### config.mk
export PLATFORM = asap7
export DESIGN_NAME = lsu_misalign_split
export DESIGN_NICKNAME = d
export VERILOG_FILES = /design/src/rtl/lsu_pkg.sv /design/src/rtl/lsu_misalign_split_load_extend.sv /design/src/rtl/lsu_misalign_split.sv
export SDC_FILE = /design/constraint.sdc
export NUM_CORES = 1
export LEC_CHECK = 0
export ABC_CLOCK_PERIOD_IN_PS = 370
export BUFFER_PORTS_ARGS = -buffer_cell BUFx2_ASAP7_75t_R
export CORE_MARGIN = 1
export CORE_UTILIZATION = 60
export CORNER = BC
export DETAILED_ROUTE_END_ITERATION = 6
export PLACE_DENSITY = 0.86
export SYNTH_ARGS = -nofsm -noshare
export SYNTH_HDL_FRONTEND = slang
export SYNTH_SLANG_ARGS = --single-unit
### constraint.sdc
# times in ps, capacitances in fF
create_clock -name clk -period 370 [get_ports clk]
set_input_delay 74 -clock clk [delete_from_list [all_inputs] [get_ports clk]]
set_output_delay 74 -clock clk [all_outputs]
set_load 2 [all_outputs]
### src/rtl/lsu_pkg.sv
// Shared types and helpers for the misaligned load/store splitter.
package lsu_pkg;

   localparam int unsigned BYTES_PER_WORD = 4;
   localparam int unsigned WORD_W         = 32;

   typedef enum logic [1:0] {
      SZ_B = 2'b00,
      SZ_H = 2'b01,
      SZ_W = 2'b10
   } size_e;

   typedef enum logic [1:0] {
      IDLE  = 2'b00,
      BEAT0 = 2'b01,
      BEAT1 = 2'b10,
      DONE  = 2'b11
   } lsu_state_e;

   // Captured request payload (address is held separately, it is ADDR_W wide)
   typedef struct packed {
      logic              we;
      size_e             size;
      logic              uns;
      logic [WORD_W-1:0] wdata;
   } lsu_req_t;

   // Raw size field to size_e; the unused encoding 11 behaves as a word
   function automatic size_e decode_size(input logic [1:0] raw);
      case (raw)
         2'b00:   return SZ_B;
         2'b01:   return SZ_H;
         default: return SZ_W;
      endcase
   endfunction

   // Byte-lane mask over two consecutive words: [3:0] first word, [7:4] next word
   function automatic logic [7:0] lane_mask8(input size_e sz, input logic [1:0] off);
      logic [3:0] bm;
      case (sz)
         SZ_B:    bm = 4'b0001;
         SZ_H:    bm = 4'b0011;
         default: bm = 4'b1111;
      endcase
      return 8'({4'b0000, bm} << off);
   endfunction

endpackage

### src/rtl/lsu_misalign_split_load_extend.sv
// Merges the low/high load words, shifts the addressed bytes down and extends them.
module lsu_load_extend
   import lsu_pkg::*;
(
   input  logic [63:0] pair,
   input  logic [1:0]  offset,
   input  size_e       size,
   input  logic        is_unsigned,
   output logic [31:0] result_c
);

   logic [31:0] shifted;

   // Align the first addressed byte to lane 0, then sign/zero extend by size
   always_comb begin
      shifted = 32'(pair >> {offset, 3'b000});
      case (size)
         SZ_B:    result_c = is_unsigned ? {24'h000000, shifted[7:0]}
                                         : {{24{shifted[7]}}, shifted[7:0]};
         SZ_H:    result_c = is_unsigned ? {16'h0000, shifted[15:0]}
                                         : {{16{shifted[15]}}, shifted[15:0]};
         default: result_c = shifted;
      endcase
   end

endmodule

### src/rtl/lsu_misalign_split.sv
// Splits one MEM-stage access of any alignment into word-aligned bus beats.
// Optional build macro: MISALIGN_TRAP_EN (word-crossing accesses raise
// misalign_exc_o instead of being split into two beats).
module lsu_misalign_split
   import lsu_pkg::*;
#(
   parameter int unsigned ADDR_W = 32,
   parameter int unsigned DATA_W = 32
) (
   input  logic              clk,
   input  logic              reset_n,
   input  logic              req_valid_i,
   input  logic              req_we_i,
   input  logic [1:0]        req_size_i,
   input  logic              req_unsigned_i,
   input  logic [ADDR_W-1:0] req_addr_i,
   input  logic [DATA_W-1:0] req_wdata_i,
   output logic              stall_o,
   output logic              mem_valid_o,
   input  logic              mem_ready_i,
   output logic              mem_we_o,
   output logic [ADDR_W-1:0] mem_addr_o,
   output logic [3:0]        mem_wmask_o,
   output logic [DATA_W-1:0] mem_wdata_o,
   input  logic [DATA_W-1:0] mem_rdata_i,
   output logic              rsp_valid_o,
   output logic [DATA_W-1:0] rsp_rdata_o,
   output logic              misalign_exc_o
);

   lsu_state_e          state_q, state_d;
   lsu_req_t            req_q, req_d;
   logic [ADDR_W-1:0]   addr_q, addr_d;
   logic [DATA_W-1:0]   lo_q, lo_d;

   logic                mem_valid_d, mem_we_d, rsp_valid_d;
   logic [ADDR_W-1:0]   mem_addr_d;
   logic [3:0]          mem_wmask_d;
   logic [DATA_W-1:0]   mem_wdata_d, rsp_rdata_d;

   size_e               in_size;
   logic [7:0]          in_m8, q_m8;
   logic                in_cross, q_cross;
   logic [2*DATA_W-1:0] in_lanes, q_lanes;
   logic [2*DATA_W-1:0] ext_pair;
   logic [DATA_W-1:0]   ext_res;

`ifdef MISALIGN_TRAP_EN
   logic                exc_d;
`endif

   // Lane geometry of the incoming request and of the captured request
   assign in_size  = decode_size(req_size_i);
   assign in_m8    = lane_mask8(in_size, req_addr_i[1:0]);
   assign in_cross = |in_m8[7:4];
   assign in_lanes = {DATA_W'(0), req_wdata_i} << {req_addr_i[1:0], 3'b000};
   assign q_m8     = lane_mask8(req_q.size, addr_q[1:0]);
   assign q_cross  = |q_m8[7:4];
   assign q_lanes  = {DATA_W'(0), req_q.wdata} << {addr_q[1:0], 3'b000};

   // Second beat merges with the captured low word; a single beat has no high word
   assign ext_pair = (state_q == BEAT1) ? {mem_rdata_i, lo_q} : {DATA_W'(0), mem_rdata_i};

   lsu_load_extend u_load_extend (
      .pair        (ext_pair),
      .offset      (addr_q[1:0]),
      .size        (req_q.size),
      .is_unsigned (req_q.uns),
      .result_c    (ext_res)
   );

   // Next-state, next-output and pipeline stall decode
   always_comb begin
      state_d     = state_q;
      req_d       = req_q;
      addr_d      = addr_q;
      lo_d        = lo_q;
      mem_valid_d = mem_valid_o;
      mem_we_d    = mem_we_o;
      mem_addr_d  = mem_addr_o;
      mem_wmask_d = mem_wmask_o;
      mem_wdata_d = mem_wdata_o;
      rsp_valid_d = 1'b0;
      rsp_rdata_d = rsp_rdata_o;
      stall_o     = 1'b0;
`ifdef MISALIGN_TRAP_EN
      exc_d       = 1'b0;
`endif

      case (state_q)
         IDLE: begin
            stall_o = req_valid_i;
            if (req_valid_i) begin
               req_d.we    = req_we_i;
               req_d.size  = in_size;
               req_d.uns   = req_unsigned_i;
               req_d.wdata = req_wdata_i;
               addr_d      = req_addr_i;
`ifdef MISALIGN_TRAP_EN
               if (in_cross) begin
                  state_d     = DONE;
                  rsp_valid_d = 1'b1;
                  exc_d       = 1'b1;
                  rsp_rdata_d = '0;
               end else
`endif
               begin
                  state_d     = BEAT0;
                  mem_valid_d = 1'b1;
                  mem_we_d    = req_we_i;
                  mem_addr_d  = {req_addr_i[ADDR_W-1:2], 2'b00};
                  mem_wmask_d = req_we_i ? in_m8[3:0] : 4'b0000;
                  mem_wdata_d = req_we_i ? in_lanes[DATA_W-1:0] : '0;
               end
            end
         end

         BEAT0: begin
            stall_o = 1'b1;
            if (mem_ready_i) begin
               if (q_cross) begin
                  state_d     = BEAT1;
                  lo_d        = mem_rdata_i;
                  mem_addr_d  = mem_addr_o + ADDR_W'(BYTES_PER_WORD);
                  mem_wmask_d = req_q.we ? q_m8[7:4] : 4'b0000;
                  mem_wdata_d = req_q.we ? q_lanes[2*DATA_W-1:DATA_W] : '0;
               end else begin
                  state_d     = DONE;
                  mem_valid_d = 1'b0;
                  mem_we_d    = 1'b0;
                  mem_addr_d  = '0;
                  mem_wmask_d = 4'b0000;
                  mem_wdata_d = '0;
                  rsp_valid_d = 1'b1;
                  rsp_rdata_d = req_q.we ? '0 : ext_res;
               end
            end
         end

         BEAT1: begin
            stall_o = 1'b1;
            if (mem_ready_i) begin
               state_d     = DONE;
               mem_valid_d = 1'b0;
               mem_we_d    = 1'b0;
               mem_addr_d  = '0;
               mem_wmask_d = 4'b0000;
               mem_wdata_d = '0;
               rsp_valid_d = 1'b1;
               rsp_rdata_d = req_q.we ? '0 : ext_res;
            end
         end

         DONE: begin
            state_d = IDLE;
         end

         default: begin
            state_d = IDLE;
         end
      endcase
   end

   // State, captured request and registered outputs
   always_ff @(posedge clk) begin
      if (!reset_n) begin
         state_q     <= IDLE;
         req_q       <= '0;
         addr_q      <= '0;
         lo_q        <= '0;
         mem_valid_o <= 1'b0;
         mem_we_o    <= 1'b0;
         mem_addr_o  <= '0;
         mem_wmask_o <= 4'b0000;
         mem_wdata_o <= '0;
         rsp_valid_o <= 1'b0;
         rsp_rdata_o <= '0;
      end else begin
         state_q     <= state_d;
         req_q       <= req_d;
         addr_q      <= addr_d;
         lo_q        <= lo_d;
         mem_valid_o <= mem_valid_d;
         mem_we_o    <= mem_we_d;
         mem_addr_o  <= mem_addr_d;
         mem_wmask_o <= mem_wmask_d;
         mem_wdata_o <= mem_wdata_d;
         rsp_valid_o <= rsp_valid_d;
         rsp_rdata_o <= rsp_rdata_d;
      end
   end

`ifdef MISALIGN_TRAP_EN
   // Exception pulse, coincident with the trapped response
   always_ff @(posedge clk) begin
      if (!reset_n) misalign_exc_o <= 1'b0;
      else          misalign_exc_o <= exc_d;
   end
`else
   assign misalign_exc_o = 1'b0;
`endif

endmodule

==> summary.txt, run 1 <==
status: finished, final reports clean
sequential-to-total area share from yosys stat: 0.334
DIE WIDTH: 17.5 um
Gate power share: 0.267
Static Leak: 104 nW
Core Area: 238 um2
Peak VDD IR: 0.00584 V
CP Max Fanout: 53
endpoint required time on the critical path: 296 ps
# Max-Cap Violations: 0
FP Rows: 57
Final Non-Filler Cells: 1477
antenna-violating nets left: 0
Num Clock Sinks: 165
I/O Pins: 209
worst slew pin tran: 166 ps
IO buf count: 205
setup tns final: 0 ps
DP HPWL: 2560 um
final core utilization: 0.687
H-tree levels: 4
fin nets: 1455
die area: 306 um2
routability cong.: 0.596
Overflow after GRT: 0
P&R area growth vs syn: 13.5%
GRT Util Overall: 0.141
fmax: 3130 MHz
DP Cell Count: 1446
largest net degree at the start of global routing: 73
Root Driver: BUFx4
warnings from Yosys: 1
crit path time final: 320 ps
# hold bufs at CTS: 0
slew margin rel.: 0.481
drt pass-1 iters: 4
drt wl/cell: 2.51 um
via count: 12700
later-pin clock latency in the skew report: 66 ps
clock power share: 0.340
Post-CTS Setup Inserts: 0
crit path kind: reg -> out
# diodes: 0
HP Class: in -> reg
Post-Syn Instances: 1215
Max Slew Vio Count: 0
cell-internal power: 1.40 mW
maximum clock path buffer count: 2
switching share of power: 0.309
Startpoint Class: register
CTS tree: done
CP endpoint kind: primary output
switching power total: 0.628 mW
Worst Skew: 7.67 ps
PwrDens: 12500 nW/um2
Seq cells post-synth: 165
Post-Route WL: 3710 um
share of cells above drive strength 1: 0.397
PostCTS Resize Cnt: 0
CTS clk-pin slew, worst paths: 14 ps
Final Hold Viols: 0
Seq pwr share: 0.393
cts bufs inserted: 17
Worst Path Arrival: 246 ps
RSZ-0062 raised after global routing: false
vias per cell: 8.62
vias in the first global route: 11200
post-synthesis cell type count: 33
post-synthesis cell area: 144 um2
Initial Util: 0.605
syn avg cell area: 0.118 um2
first-pass GRT wire length: 5640 um
post-route DRC violation count: 0
initial drt markers: 456
Tcrit/Tclk final: 0.864
DIE HEIGHT: 17.5 um
Setup Viol. Count Final: 0
-- synth_stat cells --
cell / count / area share
AO21x1: 181 / 0.11
DFFHQNx1: 165 / 0.33
INVx1: 153 / 0.047
OA211x2: 119 / 0.096
BUFx2: 112 / 0.057
AND2x2: 87 / 0.053
AO32x1: 78 / 0.063
NAND2x1: 40 / 0.024
AND3x1: 36 / 0.022
OR2x2: 31 / 0.019
OA21x2: 28 / 0.020
OR3x1: 27 / 0.016
AO221x1: 24 / 0.024
AND4x1: 21 / 0.015
OR4x1: 21 / 0.015
NOR2x1: 14 / 0.0085
OAI21x1: 13 / 0.011
AO222x2: 10 / 0.012
AOI211x1: 9 / 0.011
AOI22x1: 8 / 0.0081
OAI22x1: 8 / 0.0081
AO22x1: 7 / 0.0064
OR5x1: 7 / 0.0057
AOI21x1: 5 / 0.0041
AND5x1: 2 / 0.0016
BUFx3: 2 / 0.0012
AO211x2: 1 / 0.0016
BUFx6f: 1 / 0.0010
INVx2: 1 / 0.00041
NAND3x1: 1 / 0.0011
TIELOx1: 1 / 0.00030
XNOR2x2: 1 / 0.0011
XOR2x2: 1 / 0.0011
-- per-stage QoR --
step / setup slack [ps] / total power, mW / hold WS, ps / cell area [um2]
detailed placement: 71.6 / 1.35 / 40.5 / 156
floorplan: 129 / 1.24 / 38.9 / 144
CTS: 52.4 / 2.03 / 27.3 / 163
global route: 42.0 / 2.07 / 25.3 / 163
global placement: 74.6 / 1.35 / 40.4 / 156
finish: 50.2 / 2.03 / 27.0 / 163
-- logic make-up (layout without fill, tap and decap cells) --
family                    Yosys count  in the layout  synth area share
AOI/OAI and AO/OA                 491            491             0.376
and+or+nand+nor                   287            287             0.181
buffers and inverters             269            415             0.106
DFF                               165            165             0.334
xor gates and xnor gates            2              2           0.00223
other                               1              3          0.000304
-- final timing paths --
| path | startpoint | end | slack [ps] | cells after the start |
|---|---|---|---|---|
| setup / recovery | state_q[0]$_SDFFE_PN0P_ | stall_o | 50 | 4 |
| hold / removal | req_unsigned_i | req_q[32]$_SDFFE_PN0P_ | 27 | 2 |
| setup reg to reg | state_q[1]$_SDFFE_PN0P_ | state_q[0]$_SDFFE_PN0P_ | 76 | 8 |
| hold reg to reg | mem_wdata_o[23]$_SDFFE_PN0P_ | mem_wdata_o[23]$_SDFFE_PN0P_ | 41 | 1 |
-- worst max-delay path, stage by stage (launching register included) --
cell,delay [ps]
DFFHQNx1,67
NAND3x2,19
BUFx3,41
NAND2x1,11
BUFx2,20
-- routing by layer --
metal / GRT usage / wire (um)
M7: 0 / 1
M6: 0 / 10
M5: 0.0405 / 165
M4: 0.0470 / 624
M3: 0.259 / 1670
M2: 0.346 / 1240
-- power by group through the flow --
| stage | sequential (mW) | combinational, mW | clock (mW) |
|---|---|---|---|
| floorplan | 0.812 | 0.430 | 0 |
| global placement | 0.820 | 0.531 | 0 |
| detailed placement | 0.821 | 0.534 | 0 |
| CTS | 0.799 | 0.537 | 0.690 |
| global route | 0.802 | 0.560 | 0.711 |
| finish | 0.799 | 0.542 | 0.691 |
-- cell usage in the layout (no fill, tap or decap), types with 7 or more instances in the layout --
master    count
NAND2x1      40
AND4x1       21
OR3x1        27
DFFHQNx1    165
OR2x2        31
INVx1       153
NOR2x1       14
AOI211x1      9
AND2x2       87
OR5x1         7
AND3x1       36
OR4x1        21
OAI22x1       8
AO221x1      24
AOI22x1       8
AO222x2      10
AO32x1       78
BUFx3        22
AO22x1        7
BUFx2       205
OA21x2       28
BUFx10       16
OAI21x1      13
OA211x2     119
AO21x1      181
-- final cells by class --
cell class / count / area [um2]
clock buffers: 20 / 4.68
clock inverters: 11 / 2.39
fillers: 1243 / 74.4
inverters: 154 / 6.75
multi-input cells: 780 / 80.6
flip-flops and latches: 165 / 48.1
well taps: 114 / 3.32
tie cells: 3 / 0.131
repair buffers: 230 / 17.3
-- registers in the layout, indices dropped and copies added (netlist names), 2 cells and up --
name         flops
lo_q            32
mem_addr_o      30
addr_q           2
mem_wmask_o      4
rsp_rdata_o     32
req_q           28
mem_wdata_o     32
state_q          2
No activity file was read; power rests on OpenSTA's default activity.
==> run 2, diff against run 1 <==
Settings changed: RECOVER_POWER set to 100.
==> run 2 against run 1 <==
Effect of this change:
- clock skew fell by 0.84 ps
- largest power group unchanged
- register-to-register slack got worse by 37 ps
- combinational power barely moved
- die area did not move
- global-route usage did not move
- core utilization barely moved
- design area barely moved
- final cell count did not move
- sequential power barely moved
==> summary.txt, run 2 (synthesized netlist as in run 1, its figures left out) <==
vias per cell: 8.66
fmax: 3030 MHz
DP Worst Slack: 71.6 ps
Crit path buffers/inverters: 4
largest net degree at the start of global routing: 73
Static Leak: 104 nW
Post-Route WL: 3710 um
FF/Latch Area: 48.1 um2
drt pass-1 iters: 4
CTS clk-pin slew, worst paths: 14 ps
CP Capture Point: state_q[0]$_SDFFE_PN0P_
reg-to-reg critical path endpoint: state_q[0]$_SDFFE_PN0P_
Initial Util: 0.605
FP Rows: 57
M3 usage in global routing: 0.259
M4 Usage GRT: 0.0470
GR peak layer: M2
via count: 12800
worst slew pin tran: 181 ps
biggest regs: lo_q: 32 flops, mem_wdata_o: 32 flops, rsp_rdata_o: 32 flops
Worst Slack Setup Final: 39.6 ps
routability cong.: 0.596
Max Slew Vio Count: 0
crit path time final: 330 ps
# hold bufs at CTS: 0
Core Area: 238 um2
initial drt markers: 521
CP delay by family, top: buffers and inverters
drt wl/cell: 2.51 um
Final Hold Viols: 0
H-tree levels: 4
DIE HEIGHT: 17.5 um
Startpoint Class: register
endpoint required time on the critical path: 426 ps
I/O Pins: 209
Critical R2R Launch: state_q[1]$_SDFFE_PN0P_
Setup Viol. Count Final: 0
DIE WIDTH: 17.5 um
Post-CTS Setup Inserts: 0
share of cells above drive strength 1: 0.397
fin nets: 1455
setup tns final: 0 ps
later-pin clock latency in the skew report: 65 ps
commonest cells after routing, fill and taps aside: 211 x BUFx2, 181 x AO21x1, 165 x DFFHQNx1
die area: 306 um2
CTS tree: done
first-pass GRT wire length: 5640 um
Peak VDD IR: 0.00581 V
Worst Skew: 6.83 ps
PwrDens: 12500 nW/um2
Worst R2R Path Depth: 8
Fill cells: 1247
# diodes: 0
worst setup path start: state_q[1]$_SDFFE_PN0P_
Overflow after GRT: 0
status: finished, final reports clean
Slowest cell on crit path: BUFx2
CP dominant cell by count: BUFx2
Root Driver: BUFx4
cts bufs inserted: 17
vias in the first global route: 11200
Worst Path Arrival: 387 ps
IO buf count: 205
maximum clock path buffer count: 2
PostCTS Resize Cnt: 0
Tcrit/Tclk final: 0.893
# Max-Cap Violations: 0
slack of the worst reg-to-reg path: 40 ps
CP endpoint kind: register
Critical Path Max Stage Delay: 66 ps
CP Max Fanout: 56
GRT Util Overall: 0.141
DP HPWL: 2560 um
critical path depth: 8
most common cell after layout, fill and taps aside: BUFx2
RSZ-0062 raised after global routing: false
GR M2 Demand/Resource: 0.346
critical path cell sequence: INVx1 > BUFx2 > AOI211x1 > BUFx6f > NAND2x1 > BUFx2 > AO21x1 > AND3x1
slew margin rel.: 0.434
crit path kind: reg -> reg
area of the multi-input gates: 80.6 um2
antenna-violating nets left: 0
P&R area growth vs syn: 13.5%
HP Class: in -> reg
Num Clock Sinks: 165
post-route DRC violation count: 0
run 2: cell types whose count changed in the layout (fill, tap and decap cells not counted):
cell   delta
BUFx2     +6
BUFx3     -6
run 2: area by class of cell:
| cell class | count | share of cell area |
|---|---|---|
| multi-input combinational | 780 | 0.494 |
| sequential | 165 | 0.295 |
| timing repair buffer | 230 | 0.106 |
| inverter | 154 | 0.0414 |
| clock buffer | 20 | 0.0287 |
| tap | 114 | 0.0204 |
| clock inverter | 11 | 0.0147 |
| tie | 3 | 0.000804 |
run 2: where the power goes:
group	internal, mW	leakage [nW]	switching [mW]
registers	0.756	26.9	0.0429
clock network	0.387	5.50	0.304
logic	0.261	71.2	0.281
run 2: stage by stage:
stage	instance area (um2)	util	power, mW	cells	hold WS (ps)
after global placement	156	0.657	1.35	1446	40.4
after global routing	163	0.687	2.07	1477	25.3
after floorplan	144	-	1.24	1217	38.9
after CTS	163	0.687	2.03	1477	27.3
final	163	0.687	2.03	1477	28.3
after detailed placement	156	0.657	1.35	1446	40.5
run 2: layer usage:
layer	vias to the layer above	routed length (um)
M3	1289	1660
M5	4	161
M1	4705	-
M7	-	0
M4	190	607
M2	6600	1270
M6	0	3
run 2: how the worst min path moves through the flow:
stage,endpoint,cells after the start,slack [ps],start
floorplan,mem_wdata_o[16]$_SDFFE_PN0P_,1,39,mem_wdata_o[16]$_SDFFE_PN0P_
global placement,mem_wdata_o[23]$_SDFFE_PN0P_,1,40,mem_wdata_o[23]$_SDFFE_PN0P_
detailed placement,mem_wdata_o[22]$_SDFFE_PN0P_,1,40,mem_wdata_o[22]$_SDFFE_PN0P_
CTS,req_q[32]$_SDFFE_PN0P_,2,27,req_unsigned_i
global route,req_q[32]$_SDFFE_PN0P_,2,25,req_unsigned_i
finish,req_q[32]$_SDFFE_PN0P_,2,28,req_unsigned_i
==> run 3, diff against run 2 <==
Settings changed: CORE_ASPECT_RATIO set to 1.75.
==> run 3 against run 2 <==
Effect of this change:
- clock skew down 3.0 ps
- maximum frequency down 2.9%
- final cell count up 2.3%
- global-route usage up 1.1 points
- non-clock buffer count unchanged
- sequential share of layout area up 0.29 points
==> summary.txt, run 3 (synthesized netlist as in run 1, its figures left out) <==
status: finished, final reports clean
fmax: 2940 MHz
drt wl/cell: 2.60 um
Tcrit/Tclk final: 0.919
CTS clk-pin slew, worst paths: 13 ps
initial drt markers: 501
Static Leak: 102 nW
final core utilization: 0.684
reg-to-reg critical path endpoint: rsp_rdata_o[8]$_SDFFE_PN0P_
drt pass-1 iters: 4
Peak VDD IR: 0.00373 V
setup tns final: 0 ps
slew margin rel.: 0.465
HP Class: in -> reg
post-route DRC violation count: 0
Setup Viol. Count Final: 0
later-pin clock latency in the skew report: 65 ps
share of cells above drive strength 1: 0.396
PostCTS Resize Cnt: 0
slack of the worst reg-to-reg path: 47 ps
DIE WIDTH: 13.7 um
PwrDens: 11900 nW/um2
GR peak layer: M3
routability cong.: 0.550
# diodes: 0
CTS tree: done
Worst Path Arrival: 266 ps
worst slew pin tran: 171 ps
endpoint required time on the critical path: 296 ps
HP Start: req_wdata_i[24]
antenna-violating nets left: 0
via count: 13000
# Max-Cap Violations: 0
DP HPWL: 2770 um
Final Hold Viols: 0
Num Clock Sinks: 165
Worst R2R Path Depth: 7
M3 usage in global routing: 0.338
vias in the first global route: 11500
cts bufs inserted: 17
Fill cells: 1304
Post-Route WL: 3940 um
crit path time final: 340 ps
Initial Util: 0.609
FP Rows: 75
DIE HEIGHT: 22.5 um
Critical R2R Launch: addr_q[0]$_SDFFE_PN0P_
Post-CTS Setup Inserts: 0
M4 Usage GRT: 0.0453
die area: 308 um2
most common cell after layout, fill and taps aside: BUFx2
# hold bufs at CTS: 0
Root Driver: BUFx4
commonest cells after routing, fill and taps aside: 216 x BUFx2, 181 x AO21x1, 165 x DFFHQNx1
Worst Skew: 3.80 ps
fin nets: 1455
P&R area growth vs syn: 12.4%
worst setup path start: state_q[1]$_SDFFE_PN0P_
Max Slew Vio Count: 0
CP Max Fanout: 53
vias per cell: 8.60
CP endpoint kind: primary output
Overflow after GRT: 0
Startpoint Class: register
largest net degree at the start of global routing: 91
maximum clock path buffer count: 2
crit path kind: reg -> out
GRT Util Overall: 0.152
RSZ-0062 raised after global routing: false
Core Area: 236 um2
GR M2 Demand/Resource: 0.298
biggest regs: lo_q: 32 flops, mem_wdata_o: 32 flops, rsp_rdata_o: 32 flops
first-pass GRT wire length: 6000 um
I/O Pins: 209
H-tree levels: 4
IO buf count: 205
CP Capture Point: stall_o
[run 3: cell types whose count changed in the layout (fill, tap and decap cells not counted), sizes merged]
cell | before | now
BUF | 250 | 256
CKINVDC | 6 | 0
INV | 159 | 157
[run 3: worst min path at each step]
stage                              endpoint  slack [ps]  cells after the start
6_report             req_q[24]$_SDFFE_PN0P_          30                      2
5_1_grt              req_q[24]$_SDFFE_PN0P_          26                      2
4_1_cts              req_q[24]$_SDFFE_PN0P_          28                      2
3_5_place_dp   mem_wdata_o[18]$_SDFFE_PN0P_          40                      1
3_3_place_gp   mem_wdata_o[16]$_SDFFE_PN0P_          40                      1
2_1_floorplan  mem_wdata_o[16]$_SDFFE_PN0P_          39                      1
[run 3: metal layers]
layer / part of all wire / wire [um] / up-vias
M7: 0 / 0 / -
M6: 0 / 0 / 0
M5: 0.046 / 181 / 0
M4: 0.13 / 523 / 171
M3: 0.53 / 2090 / 1288
M2: 0.29 / 1140 / 6831
M1: - / - / 4704
[run 3: cell type report]
type	count	area, um2	area share
tie cells	3	0.131	0.000812
clock buffers	26	4.36	0.0270
inverters	154	6.75	0.0418
flip-flops and latches	165	48.1	0.298
repair buffers	230	17.1	0.106
multi-input cells	780	80.6	0.499
clock inverters	3	0.219	0.00135
well taps	150	4.37	0.0271
[run 3: through the flow]
stage | hold slack, ps | std cells | cell area (um2) | setup slack (ps) | total power, mW
2_1_floorplan | 38.9 | 1217 | 144 | 129 | 1.24
3_3_place_gp | 40.4 | 1482 | 157 | 81.7 | 1.36
3_5_place_dp | 40.0 | 1482 | 157 | 78.1 | 1.36
4_1_cts | 28.0 | 1511 | 162 | 42.2 | 1.91
5_1_grt | 26.3 | 1511 | 162 | 18.8 | 1.96
6_report | 30.1 | 1511 | 162 | 29.8 | 1.92
[run 3: where the power goes]
part,switching [mW],internal [mW]
logic,0.284,0.262
registers,0.0446,0.758
clock network,0.254,0.317
[run 3: critical path, cell delays in order (launching register included)]
cell      delay [ps]
DFFHQNx1          38
BUFx2             45
NAND3x2           26
BUFx3             40
NAND2x1           11
BUFx2             20
